**config.mk**
```make
export PLATFORM = asap7
export DESIGN_NAME = input_conditioner
export DESIGN_NICKNAME = d
export VERILOG_FILES = /design/src/rtl/input_conditioner.sv
export SDC_FILE = /design/constraint.sdc
export NUM_CORES = 1
export LEC_CHECK = 0
export ABC_AREA = 1
export BUFFER_PORTS_ARGS = -buffer_cell BUFx4_ASAP7_75t_R
export CAP_MARGIN = 20
export CORE_ASPECT_RATIO = 1.75
export CORE_MARGIN = 2.5
export CORE_UTILIZATION = 25
export CORNER = BC
export DETAILED_ROUTE_END_ITERATION = 10
export SLEW_MARGIN = 10
export SYNTH_ARGS = -nofsm -noshare
export SYNTH_HDL_FRONTEND = slang
export SYNTH_SLANG_ARGS = --single-unit
```
**constraint.sdc**
```tcl
# times in ps, capacitances in fF
create_clock -name clk -period 170 [get_ports clk]
set_input_delay 34 -clock clk [delete_from_list [all_inputs] [get_ports clk]]
set_output_delay 34 -clock clk [all_outputs]
set_load 0.5 [all_outputs]
```
**src/rtl/input_conditioner.sv**
```systemverilog
// input_conditioner: per-channel counter debounce, mode-selectable edge strobe and retriggerable pulse stretcher.
// Define INPUT_COND_SYNC_EN to place a 2-flop synchroniser ahead of the sample register (adds 2 cycles).
module input_conditioner #(
    parameter int NCH         = 4,
    parameter int DB_LEN      = 4,
    parameter int STRETCH_LEN = 4
) (
    input  logic             clk,
    input  logic             rst,
    input  logic [NCH-1:0]   in,
    input  logic [2*NCH-1:0] edge_mode,
    output logic [NCH-1:0]   level,
    output logic [NCH-1:0]   pulse,
    output logic [NCH-1:0]   stretched,
    output logic             any_pulse
);
    localparam int CW = (DB_LEN > 1) ? $clog2(DB_LEN) : 1;
    localparam int SW = (STRETCH_LEN > 1) ? $clog2(STRETCH_LEN) : 1;
    localparam logic [CW-1:0] C_LAST = CW'(DB_LEN - 1);
    localparam logic [SW-1:0] S_LOAD = SW'(STRETCH_LEN - 1);

    logic [NCH-1:0] s_src;

`ifdef INPUT_COND_SYNC_EN
    logic [NCH-1:0] sync1;
    logic [NCH-1:0] sync2;

    always_ff @(posedge clk) begin
        if (rst) begin
            sync1 <= '0;
            sync2 <= '0;
        end else begin
            sync1 <= in;
            sync2 <= sync1;
        end
    end

    assign s_src = sync2;
`else
    assign s_src = in;
`endif

    logic [NCH-1:0] s;
    logic [CW-1:0]  cnt  [NCH];
    logic [SW-1:0]  scnt [NCH];
    logic [NCH-1:0] flip;
    logic [NCH-1:0] pulse_nxt;

    // Mode is only looked at on the flip edge, so mode changes never disturb an in-flight pulse or stretch.
    always_comb begin
        flip      = '0;
        pulse_nxt = '0;
        for (int i = 0; i < NCH; i++) begin
            flip[i] = (s[i] != level[i]) && (cnt[i] == C_LAST);
            case (edge_mode[2*i +: 2])
                2'b00:   pulse_nxt[i] = flip[i] & ~level[i];
                2'b01:   pulse_nxt[i] = flip[i] & level[i];
                2'b10:   pulse_nxt[i] = flip[i];
                default: pulse_nxt[i] = 1'b0;
            endcase
        end
    end

    always_ff @(posedge clk) begin
        if (rst) begin
            s         <= '0;
            level     <= '0;
            pulse     <= '0;
            stretched <= '0;
            any_pulse <= 1'b0;
            for (int i = 0; i < NCH; i++) begin
                cnt[i]  <= '0;
                scnt[i] <= '0;
            end
        end else begin
            s         <= s_src;
            pulse     <= pulse_nxt;
            any_pulse <= |pulse_nxt;
            for (int i = 0; i < NCH; i++) begin
                if (s[i] == level[i]) begin
                    cnt[i] <= '0;
                end else if (flip[i]) begin
                    level[i] <= ~level[i];
                    cnt[i]   <= '0;
                end else begin
                    cnt[i] <= cnt[i] + 1'b1;
                end

                // A fresh pulse reloads the counter, giving a gap-free extension on retrigger.
                if (pulse_nxt[i]) begin
                    scnt[i]      <= S_LOAD;
                    stretched[i] <= 1'b1;
                end else if (scnt[i] != '0) begin
                    scnt[i]      <= scnt[i] - 1'b1;
                    stretched[i] <= 1'b1;
                end else begin
                    stretched[i] <= 1'b0;
                end
            end
        end
    end
endmodule
```
* Word level (Yosys, flattened, before mapping) *
Memory sizes are Yosys's and may differ from the RTL's.
Index checks and enable logic that the tools add are counted.

word-level totals
  register bits = 17
  bits in latches = 0
  RAM bits = 16
  ROM bits = 0
  input port bits = 14
  output and inout port bits = 13
  word-level logic and storage cells = 193
  memories kept = 2

memories
  name  depth  width  read ports  clocked after memory_dff  write ports  line  text
  cnt   4      2      4           0                         4            44    logic [CW-1:0] cnt [NCH];
  scnt  4      2      4           0                         4            45    logic [SW-1:0] scnt [NCH];

cells by class
  $add $sub $neg = 8
  multipliers = 0
  div/mod/pow operators = 0
  magnitude comparators = 0
  eq/ne operators = 20
  shifts and indexed selects = 0
  multiplexer cells = 102
  bitwise gates (word level) = 36
  reduce and logical (&&, ||, !) cells = 17

operators with widths
  cell                                                  number
  2-to-1 mux 1 bit                                      78
  2-to-1 mux 2 bit                                      20
  OR 1 bit                                              20
  equality test 2 bit (second input constant)           8
  case mux 1 bit (3 select lines)                       4
  adder 2 x 1 -> 2 bit (second input constant)          4
  AND 1 bit                                             8
  equality test 2 x 1 -> 1 bit (second input constant)  4
  zero test 2 bit                                       4
  inverter 1 bit                                        8
  AND reduction 2 bit                                   4
  nonzero test 2 bit                                    4
  subtractor 2 x 1 -> 2 bit (second input constant)     4
  equality test 1 bit                                   4
  logical AND 1 bit                                     4
  inequality test 1 bit                                 4
  OR reduction 4 bit                                    1

* Logic depth before layout (Yosys ltp) *
Gate-level depths: netlist of the first run.

  depth in word-level cells = 9
  mapped depth = 5
  mapped depth without buffers = 5

* Worst setup path before layout of the first run *
No wires, ideal clock.

  kind = reg-to-reg
  start point = reg level[0]
  end point = reg any_pulse
  library setup time = 15.4 ps
  data arrival time = 108.7 ps
  required time = 154.6 ps
  path slack = 45.9 ps
  stages on the path, launching flop included = 6
  path buffers = 0
  clock period less this slack = 124.1 ps
  path through = DFFHQNx1 -> NOR2x1 -> XOR2x2 -> NOR2x2 -> NOR2x1 -> AOI21x1

between the ends
  longest elaborated chain between the ends = 5
  elaborated cells on any way between the ends = 7
  those cells by class = eq/ne: 1; mux: 1; bitwise: 3; reduce/logical: 2

RTL lines
  what                                 line    text
  start: declaration                   12      output logic [NCH-1:0] level,
  start signal: indexed assignment     83      level[i] <= ~level[i];
  inequality test 1 bit                54      flip[i] = (s[i] != level[i]) && (cnt[i] == C_LAST);
  logical AND 1 bit                    54
  AND 1 bit, on equally long branches  57, 56
  case mux 1 bit (3 select lines) *    55      case (edge_mode[2*i +: 2])
  OR reduction 4 bit *                 78      any_pulse <= |pulse_nxt;
  end signal: assignment               78
  end: declaration                     15      output logic any_pulse

Every way passes the cells marked *; elsewhere a longest branch is shown, timed or not.
A chain may end at the register's enable or synchronous reset.

* Worst setup path in the final report of the first run *
  start point = reg level[2]
  end point = out level[2]

No word-level cell between the ends.

==> results of run 1 <==
==> through the flow <==
stage / std cells / hold slack, ps / setup slack (ps)
3_5_place_dp: 246 / 44.3 / 25.2
2_1_floorplan: 139 / 28.7 / 45.9
3_3_place_gp: 246 / 43.8 / 26.3
5_1_grt: 254 / 1.54 / 7.76
4_1_cts: 254 / 2.03 / 12.5
6_report: 254 / 3.09 / 14.9
==> sequential cells by signal (all words and copies together) (netlist names) <==
signal and cells:
s 4, stretched 4, pulse 4, any_pulse 1, level 4, scnt 8
cnt 8
==> area by class of cell <==
type	count	area share (%)
flip-flops and latches	33	37.8
multi-input cells	81	34.4
repair buffers	26	10.4
well taps	84	9.63
clock buffers	8	3.84
inverters	22	3.84
==> report_power, final <==
| group | switching (mW) | total [mW] | leakage [nW] | internal [mW] |
|---|---|---|---|---|
| clock | 0.0988 | 0.237 | 0.783 | 0.138 |
| sequential | 0.00376 | 0.299 | 5.42 | 0.296 |
| combinational | 0.0139 | 0.0324 | 9.53 | 0.0185 |
| total | 0.116 | 0.568 | 15.7 | 0.452 |
==> cell families (layout without fill, tap and decap cells) <==
group / count (synthesis) / after routing / synth area share, %
xor gates and xnor gates: 10 / 10 / 8.48
DFF: 33 / 33 / 49.1
and+or+nand+nor: 52 / 52 / 25.9
buffers and inverters: 25 / 56 / 6.25
AOI/OAI and AO/OA: 19 / 19 / 10.3
==> synthesized netlist by cell type (2+ instances only) <==
cell       n
DFFHQNx1  33
INVx1     21
NOR2x1    21
OA21x2    14
NAND2x1   10
AND2x2     8
XOR2x2     6
NOR2x2     5
AND3x1     4
NAND2x2    4
OA211x2    4
XOR2x1     4
BUFx3      2
==> worst min path at each step <==
stage                           endpoint            startpoint  slack [ps]
global placement    cnt[1][0]$_SDFF_PN0_  cnt[1][0]$_SDFF_PN0_          44
floorplan           any_pulse$_SDFF_PP0_                   rst          29
CTS                 any_pulse$_SDFF_PP0_                   rst           2
detailed placement  cnt[1][0]$_SDFF_PN0_  cnt[1][0]$_SDFF_PN0_          44
finish              any_pulse$_SDFF_PP0_                   rst           3
global route        any_pulse$_SDFF_PP0_                   rst           2
==> worst max-delay path: stages (launching register included) <==
cell	delay [ps]
DFFHQNx1	49
INVx1	12
BUFx4	20
==> layer usage <==
metal  up-vias  global-route usage [%]  share of wire (%)
M7           -                       0                  0
M6           0                       0                  0
M5           0                    1.49                7.5
M4          14                    1.37                 12
M3          40                    3.57                 45
M2         524                    3.66                 35
M1         472                       -                  -
==> flow_summary.ini, run 1 <==
[outcome]
status = complete, no violations

[critical_path]
crit_path_end = level[2]
regToRegSetupSlack_ps = 44
path_class = register to output pin
r2r-end = any_pulse$_SDFF_PP0_
crit_start = level[2]$_SDFFE_PP0P_
endpoint_kind = output pin
r2r_cells = 5
cp.arrival_ps = 121
cp_max_fo = 3
reg2reg_from = level[0]$_SDFFE_PP0P_
crit_path_start_kind = register
critPathRequiredTime_ps = 136

[final_layout]
layout.nets = 183
layout_commonest_cell = DFFHQNx1
area_delta_synth_final_pct = 29.8
fill_cells = 359
multi_input_area_sq_um = 8.75
diodes = 0
seq_area_sq_um = 9.62
postLayoutCoreUtil_pct = 33.8
design_area_sq_um = 25.4
drive_above_1_share_pct = 44.7
mostFrequentLayoutCells = DFFHQNx1, BUFx4, INVx1, NOR2x1, OA21x2

[sta]
finalCritPeriodShare_pct = 91.2
worstMarginPinSlew_ps = 74.6
setup_violations = 0
fmax_ghz = 6.45
slew_violations = 0
hold_violations = 0
tns_ps = 0
slew_headroom_pct = 76.7
rsz0062_at_grt = no
finClkSkew_ps = 1.98
min_period_ps = 155

[clock_tree]
numCtsBuffers = 5
cts_setup_buffers = 0
cts_root_buf = BUFx4
htreeDepth = 2
cts_tree = done
clkTransAtPathRegs_ps = 16
cts_buffer_depth = 2
cts_hold_buf = 0
cts.sinks = 33
cts-resized-gates = 0
clkLatencyLatePin_ps = 40

[synth]
ys_warn_count = 1
syn_nets = 153
synth_top_area_share_pct = 49.1
synth_area_sq_um = 19.6
ys_ff_latch = 33
synthCells = 139
yosys.cell_types.count = 16
synth_seq_area_share_pct = 49.1
async_flop_share_pct = 0
yosysTopAreaCell = DFFHQNx1
synth.area.top_cells = DFFHQNx1, NOR2x1, OA21x2
avgSynthCellArea_sq_um = 0.141
ys.flop_type = DFFHQNx1

[global_route]
first_global_vias = 1034
gr-total-overflow = 0
grt_max_degree = 31
grt_pass1_wl_um = 496
grt_usage_pct = 2.03

[drt]
dr.first_iter.drc_count = 18
wl_m4_um = 35
postRouteWirelength_um = 295
final_antenna_net_count = 0
dr.pass1.iters = 3
wl_per_cell_um = 1.16
wl_m2_um = 104
vias = 1050
viasPerCell = 4.13
wl_m3_um = 132
route.detailed.drc = 0

[worst_hold_path]
holdCritPathClass = primary input to register
whs_path_depth = 2

[power]
power_mw = 0.568
p_per_area_nw_per_um2 = 22400
irDropWorstVdd_v = 0.00544
p_leak_nw = 15.7

[run]
max_cap_violations = 0

[die]
coreArea_sq_um = 75.3
num_io_pins = 27
start_util_pct = 26.0
std_cell_rows = 42
dieArea_sq_um = 195
fp.dieH_um = 16.7
die_x_um = 11.7

[place]
gp_congestion = 0.472
post-dp-hpwl_um = 240
portBuffers = 26
placed_area_sq_um = 24.5
No activity file was read; power rests on OpenSTA's default activity.
==> inputs of run 2 (changes only) <==
--- a/config.mk
+++ b/config.mk
@@ -10,9 +10,10 @@
 export CAP_MARGIN = 20
 export CORE_ASPECT_RATIO = 1.75
 export CORE_MARGIN = 2.5
-export CORE_UTILIZATION = 25
+export CORE_UTILIZATION = 50
 export CORNER = BC
 export DETAILED_ROUTE_END_ITERATION = 10
+export PLACE_DENSITY = 0.74
 export SLEW_MARGIN = 10
 export SYNTH_ARGS = -nofsm -noshare
 export SYNTH_HDL_FRONTEND = slang
==> flow_summary.ini, run 2 (same netlist as run 1, synthesis figures left out) <==
[outcome]
status = complete, no violations

[sta]
hold_violations = 0
worstMarginPinSlew_ps = 74.5
rsz0062_at_grt = no
whs_ps = 4.81
tns_ps = 0
setup_violations = 0
slew_headroom_pct = 76.7
finalCritPeriodShare_pct = 89.7
finClkSkew_ps = 3.05
setup_ws_ps = 17.6
min_period_ps = 152
fmax_ghz = 6.56
slew_violations = 0

[final_layout]
diodes = 0
layout.nets = 183
reg_top3 = cnt (8), scnt (8)
fill_cells = 208
postLayoutCoreUtil_pct = 67.6
layout_commonest_cell = DFFHQNx1
mostFrequentLayoutCells = DFFHQNx1, BUFx4, INVx1, NOR2x1, OA21x2
design_area_sq_um = 24.6
area_delta_synth_final_pct = 25.5
fin_cells = 228
drive_above_1_share_pct = 44.7

[place]
portBuffers = 26
dpl.cell_count = 220
placed_area_sq_um = 23.7
post-dp-hpwl_um = 247
place_ws_ps = 23.9
gp_congestion = 0.470

[critical_path]
cp_max_fo = 3
worst_path_dominant_cell_family = flip-flops
regToRegSetupSlack_ps = 41
r2r-end = stretched[1]$_SDFF_PP0_
cp.arrival_ps = 118
crit_path_start_kind = register
path_buf_inv = 2
r2r_cells = 4
critPathRequiredTime_ps = 136
reg2reg_from = level[1]$_SDFFE_PP0P_
path_class = register to output pin
max_stage_delay_ps = 50
worstPathCellList = INVx1 -> BUFx4
endpoint_kind = output pin
critPathSlowestCell = DFFHQNx1

[die]
coreArea_sq_um = 36.4
start_util_pct = 53.9
die_x_um = 9.73
dieArea_sq_um = 129
std_cell_rows = 29
fp.dieH_um = 13.3
num_io_pins = 27

[clock_tree]
clkLatencyLatePin_ps = 37
cts.sinks = 33
cts-resized-gates = 0
cts_tree = done
cts_hold_buf = 0
cts_root_buf = BUFx2
cts_setup_buffers = 0
numCtsBuffers = 5
cts_buffer_depth = 2
htreeDepth = 2
clkTransAtPathRegs_ps = 22

[drt]
dr.pass1.iters = 3
final_antenna_net_count = 0
vias = 1048
route.detailed.drc = 0
dr.first_iter.drc_count = 34
wl_m3_um = 137
viasPerCell = 4.60
postRouteWirelength_um = 291
wl_m2_um = 94
wl_m4_um = 40
wl_per_cell_um = 1.28

[power]
irDropWorstVdd_v = 0.00916
p_leak_nw = 15.7
switching_share_pct = 20.5
pwr-share-seq_pct = 54.0
comb_power_share_pct = 5.9
p_switching_mw = 0.113
clockPowerShare_pct = 40.1
intPower_mw = 0.438
power_mw = 0.551
p_per_area_nw_per_um2 = 22400

[global_route]
gr-total-overflow = 0
grt_usage_pct = 2.90
grt_pass1_wl_um = 483
grt_max_degree = 31
first_global_vias = 1128

[worst_hold_path]
whs_path_depth = 2
holdCritPathClass = primary input to register
hp-start = rst
hold_end = any_pulse$_SDFF_PP0_

[run]
max_cap_violations = 0
run 2: changes by cell type in the layout (fill, tap and decap cells not counted):
cell | before | now
BUFx4 | 31 | 26
BUFx2 | 0 | 6
BUFx4f | 2 | 0
BUFx12 | 1 | 2
run 2: worst max-delay path by stage:
| stage | from | cells after the start | endpoint |
|---|---|---|---|
| 2_1_floorplan | level[0]$_SDFFE_PP0P_ | 5 | any_pulse$_SDFF_PP0_ |
| 3_3_place_gp | rst | 5 | cnt[3][1]$_SDFF_PN0_ |
| 3_5_place_dp | rst | 5 | cnt[3][1]$_SDFF_PN0_ |
| 4_1_cts | level[1]$_SDFFE_PP0P_ | 2 | level[1] |
| 5_1_grt | level[2]$_SDFFE_PP0P_ | 2 | level[2] |
| 6_report | level[3]$_SDFFE_PP0P_ | 2 | level[3] |
run 2: final cells by class:
class                           instances  area [sq um]  share of cell area (%)
Inverter                               22         0.977                    3.97
Sequential cell                        33          9.62                    39.1
Tap cell                               58          1.69                    6.88
Multi-Input combinational cell         81          8.75                    35.6
Clock buffer                            8         0.904                    3.68
Timing Repair Buffer                   26          2.65                    10.8
run 2: power groups by stage:
stage / sequential [mW] / clock, mW / combinational, mW
after floorplan: 0.309 / 0 / 0.0211
after global placement: 0.309 / 0 / 0.0318
after detailed placement: 0.310 / 0 / 0.0326
after CTS: 0.298 / 0.224 / 0.0326
after global routing: 0.298 / 0.233 / 0.0337
final: 0.298 / 0.221 / 0.0323
run 2: per-layer routing:
layer	global-route usage, %	part of all wire [%]
M4	2.89	14
M6	0	0
M5	1.72	6.5
M3	5.58	47
M2	4.21	32
M7	0	0
==> inputs of run 3 (changes only) <==
--- a/config.mk
+++ b/config.mk
@@ -10,10 +10,10 @@
 export CAP_MARGIN = 20
 export CORE_ASPECT_RATIO = 1.75
 export CORE_MARGIN = 2.5
-export CORE_UTILIZATION = 50
+export CORE_UTILIZATION = 55
 export CORNER = BC
 export DETAILED_ROUTE_END_ITERATION = 10
-export PLACE_DENSITY = 0.74
+export PLACE_DENSITY = 0.8
 export SLEW_MARGIN = 10
 export SYNTH_ARGS = -nofsm -noshare
 export SYNTH_HDL_FRONTEND = slang
==> flow_summary.ini, run 3 (same netlist as run 1, synthesis figures left out) <==
[final_layout]
design_area_sq_um = 24.5
seq_area_sq_um = 9.62
diodes = 0
multi_input_area_sq_um = 8.75
layout_commonest_cell = DFFHQNx1
fill_cells = 171
mostFrequentLayoutCells = DFFHQNx1, BUFx4, INVx1, NOR2x1, OA21x2
drive_above_1_share_pct = 44.7
area_delta_synth_final_pct = 25.2
layout.nets = 183
reg_top3 = cnt (8), scnt (8)
postLayoutCoreUtil_pct = 73.3

[critical_path]
critPathRequiredTime_ps = 136
crit_path_start_kind = register
regToRegSetupSlack_ps = 40
r2r_cells = 5
cp.arrival_ps = 119
r2r-end = any_pulse$_SDFF_PP0_
path_class = register to output pin
cp_max_fo = 3
endpoint_kind = output pin
reg2reg_from = level[1]$_SDFFE_PP0P_

[worst_hold_path]
whs_path_depth = 2
hp-start = rst
hold_end = any_pulse$_SDFF_PP0_
holdCritPathClass = primary input to register

[sta]
worstMarginPinSlew_ps = 74.8
setup_violations = 0
min_period_ps = 153
slew_headroom_pct = 76.6
tns_ps = 0
finClkSkew_ps = 3.47
fmax_ghz = 6.53
slew_violations = 0
rsz0062_at_grt = no
setup_ws_ps = 16.9
hold_violations = 0
finalCritPeriodShare_pct = 90.1

[die]
coreArea_sq_um = 33.5
fp.dieH_um = 12.9
start_util_pct = 58.5
die_x_um = 9.51
std_cell_rows = 28
num_io_pins = 27
dieArea_sq_um = 123

[clock_tree]
htreeDepth = 2
cts_setup_buffers = 0
cts_tree = done
cts_hold_buf = 0
cts_root_buf = BUFx2
clkTransAtPathRegs_ps = 23
cts_buffer_depth = 2
numCtsBuffers = 5
clkLatencyLatePin_ps = 37
cts-resized-gates = 0
cts.sinks = 33

[outcome]
status = complete, no violations

[drt]
dr.pass1.iters = 3
viasPerCell = 4.77
postRouteWirelength_um = 294
route.detailed.drc = 0
vias = 1078
final_antenna_net_count = 0
dr.first_iter.drc_count = 28
wl_per_cell_um = 1.30

[global_route]
first_global_vias = 1139
grt_usage_pct = 3.15
grt_pass1_wl_um = 483
gr-total-overflow = 0
grt_max_degree = 31

[place]
gp_congestion = 0.487
portBuffers = 26
post-dp-hpwl_um = 246
place_ws_ps = 24.6
placed_area_sq_um = 23.6

[run]
max_cap_violations = 0

[power]
p_per_area_nw_per_um2 = 22500
power_mw = 0.551
p_leak_nw = 15.7
irDropWorstVdd_v = 0.00797
run 3: cell counts in the layout (fill, tap and decap cells not counted):
Identical to the previous run, type by type.
run 3: report_power, final:
part | switching [mW] | internal (mW) | leakage, nW | total, mW
clock | 0.0949 | 0.126 | 0.718 | 0.221
combinational | 0.0139 | 0.0185 | 9.53 | 0.0324
sequential | 0.00389 | 0.294 | 5.42 | 0.298
total | 0.113 | 0.438 | 15.7 | 0.551
run 3: how the worst max path moves through the flow:
stage,startpoint,slack (ps),endpoint
after floorplan,level[0]$_SDFFE_PP0P_,46,any_pulse$_SDFF_PP0_
after global placement,rst,28,cnt[3][1]$_SDFF_PN0_
after detailed placement,rst,25,cnt[3][1]$_SDFF_PN0_
after CTS,level[0]$_SDFFE_PP0P_,16,level[0]
final,level[3]$_SDFFE_PP0P_,17,level[3]
after global routing,level[2]$_SDFFE_PP0P_,12,level[2]
run 3: layout make-up:
type	count	share of cell area, %
Sequential cell	33	39.2
Multi-Input combinational cell	81	35.7
Timing Repair Buffer	26	10.8
Tap cell	56	6.65
Inverter	22	3.98
Clock buffer	8	3.68
run 3: worst max-delay path, stage by stage, from the launching register on:
cell,delay [ps]
DFFHQNx1,50
INVx1,11
BUFx4,20
run 3: per-stage QoR:
stage,hold WS (ps),instances
detailed placement,44.7,218
finish,6.77,226
global route,4.70,226
floorplan,28.7,139
global placement,43.5,218
CTS,5.84,226
run 3: per-layer routing:
layer / up-vias / wire length [um] / track usage, %
M7: - / 0 / 0
M6: 0 / 0 / 0
M5: 0 / 19 / 1.84
M4: 18 / 37 / 2.61
M3: 38 / 142 / 6.29
M2: 552 / 94 / 4.78
M1: 470 / - / -
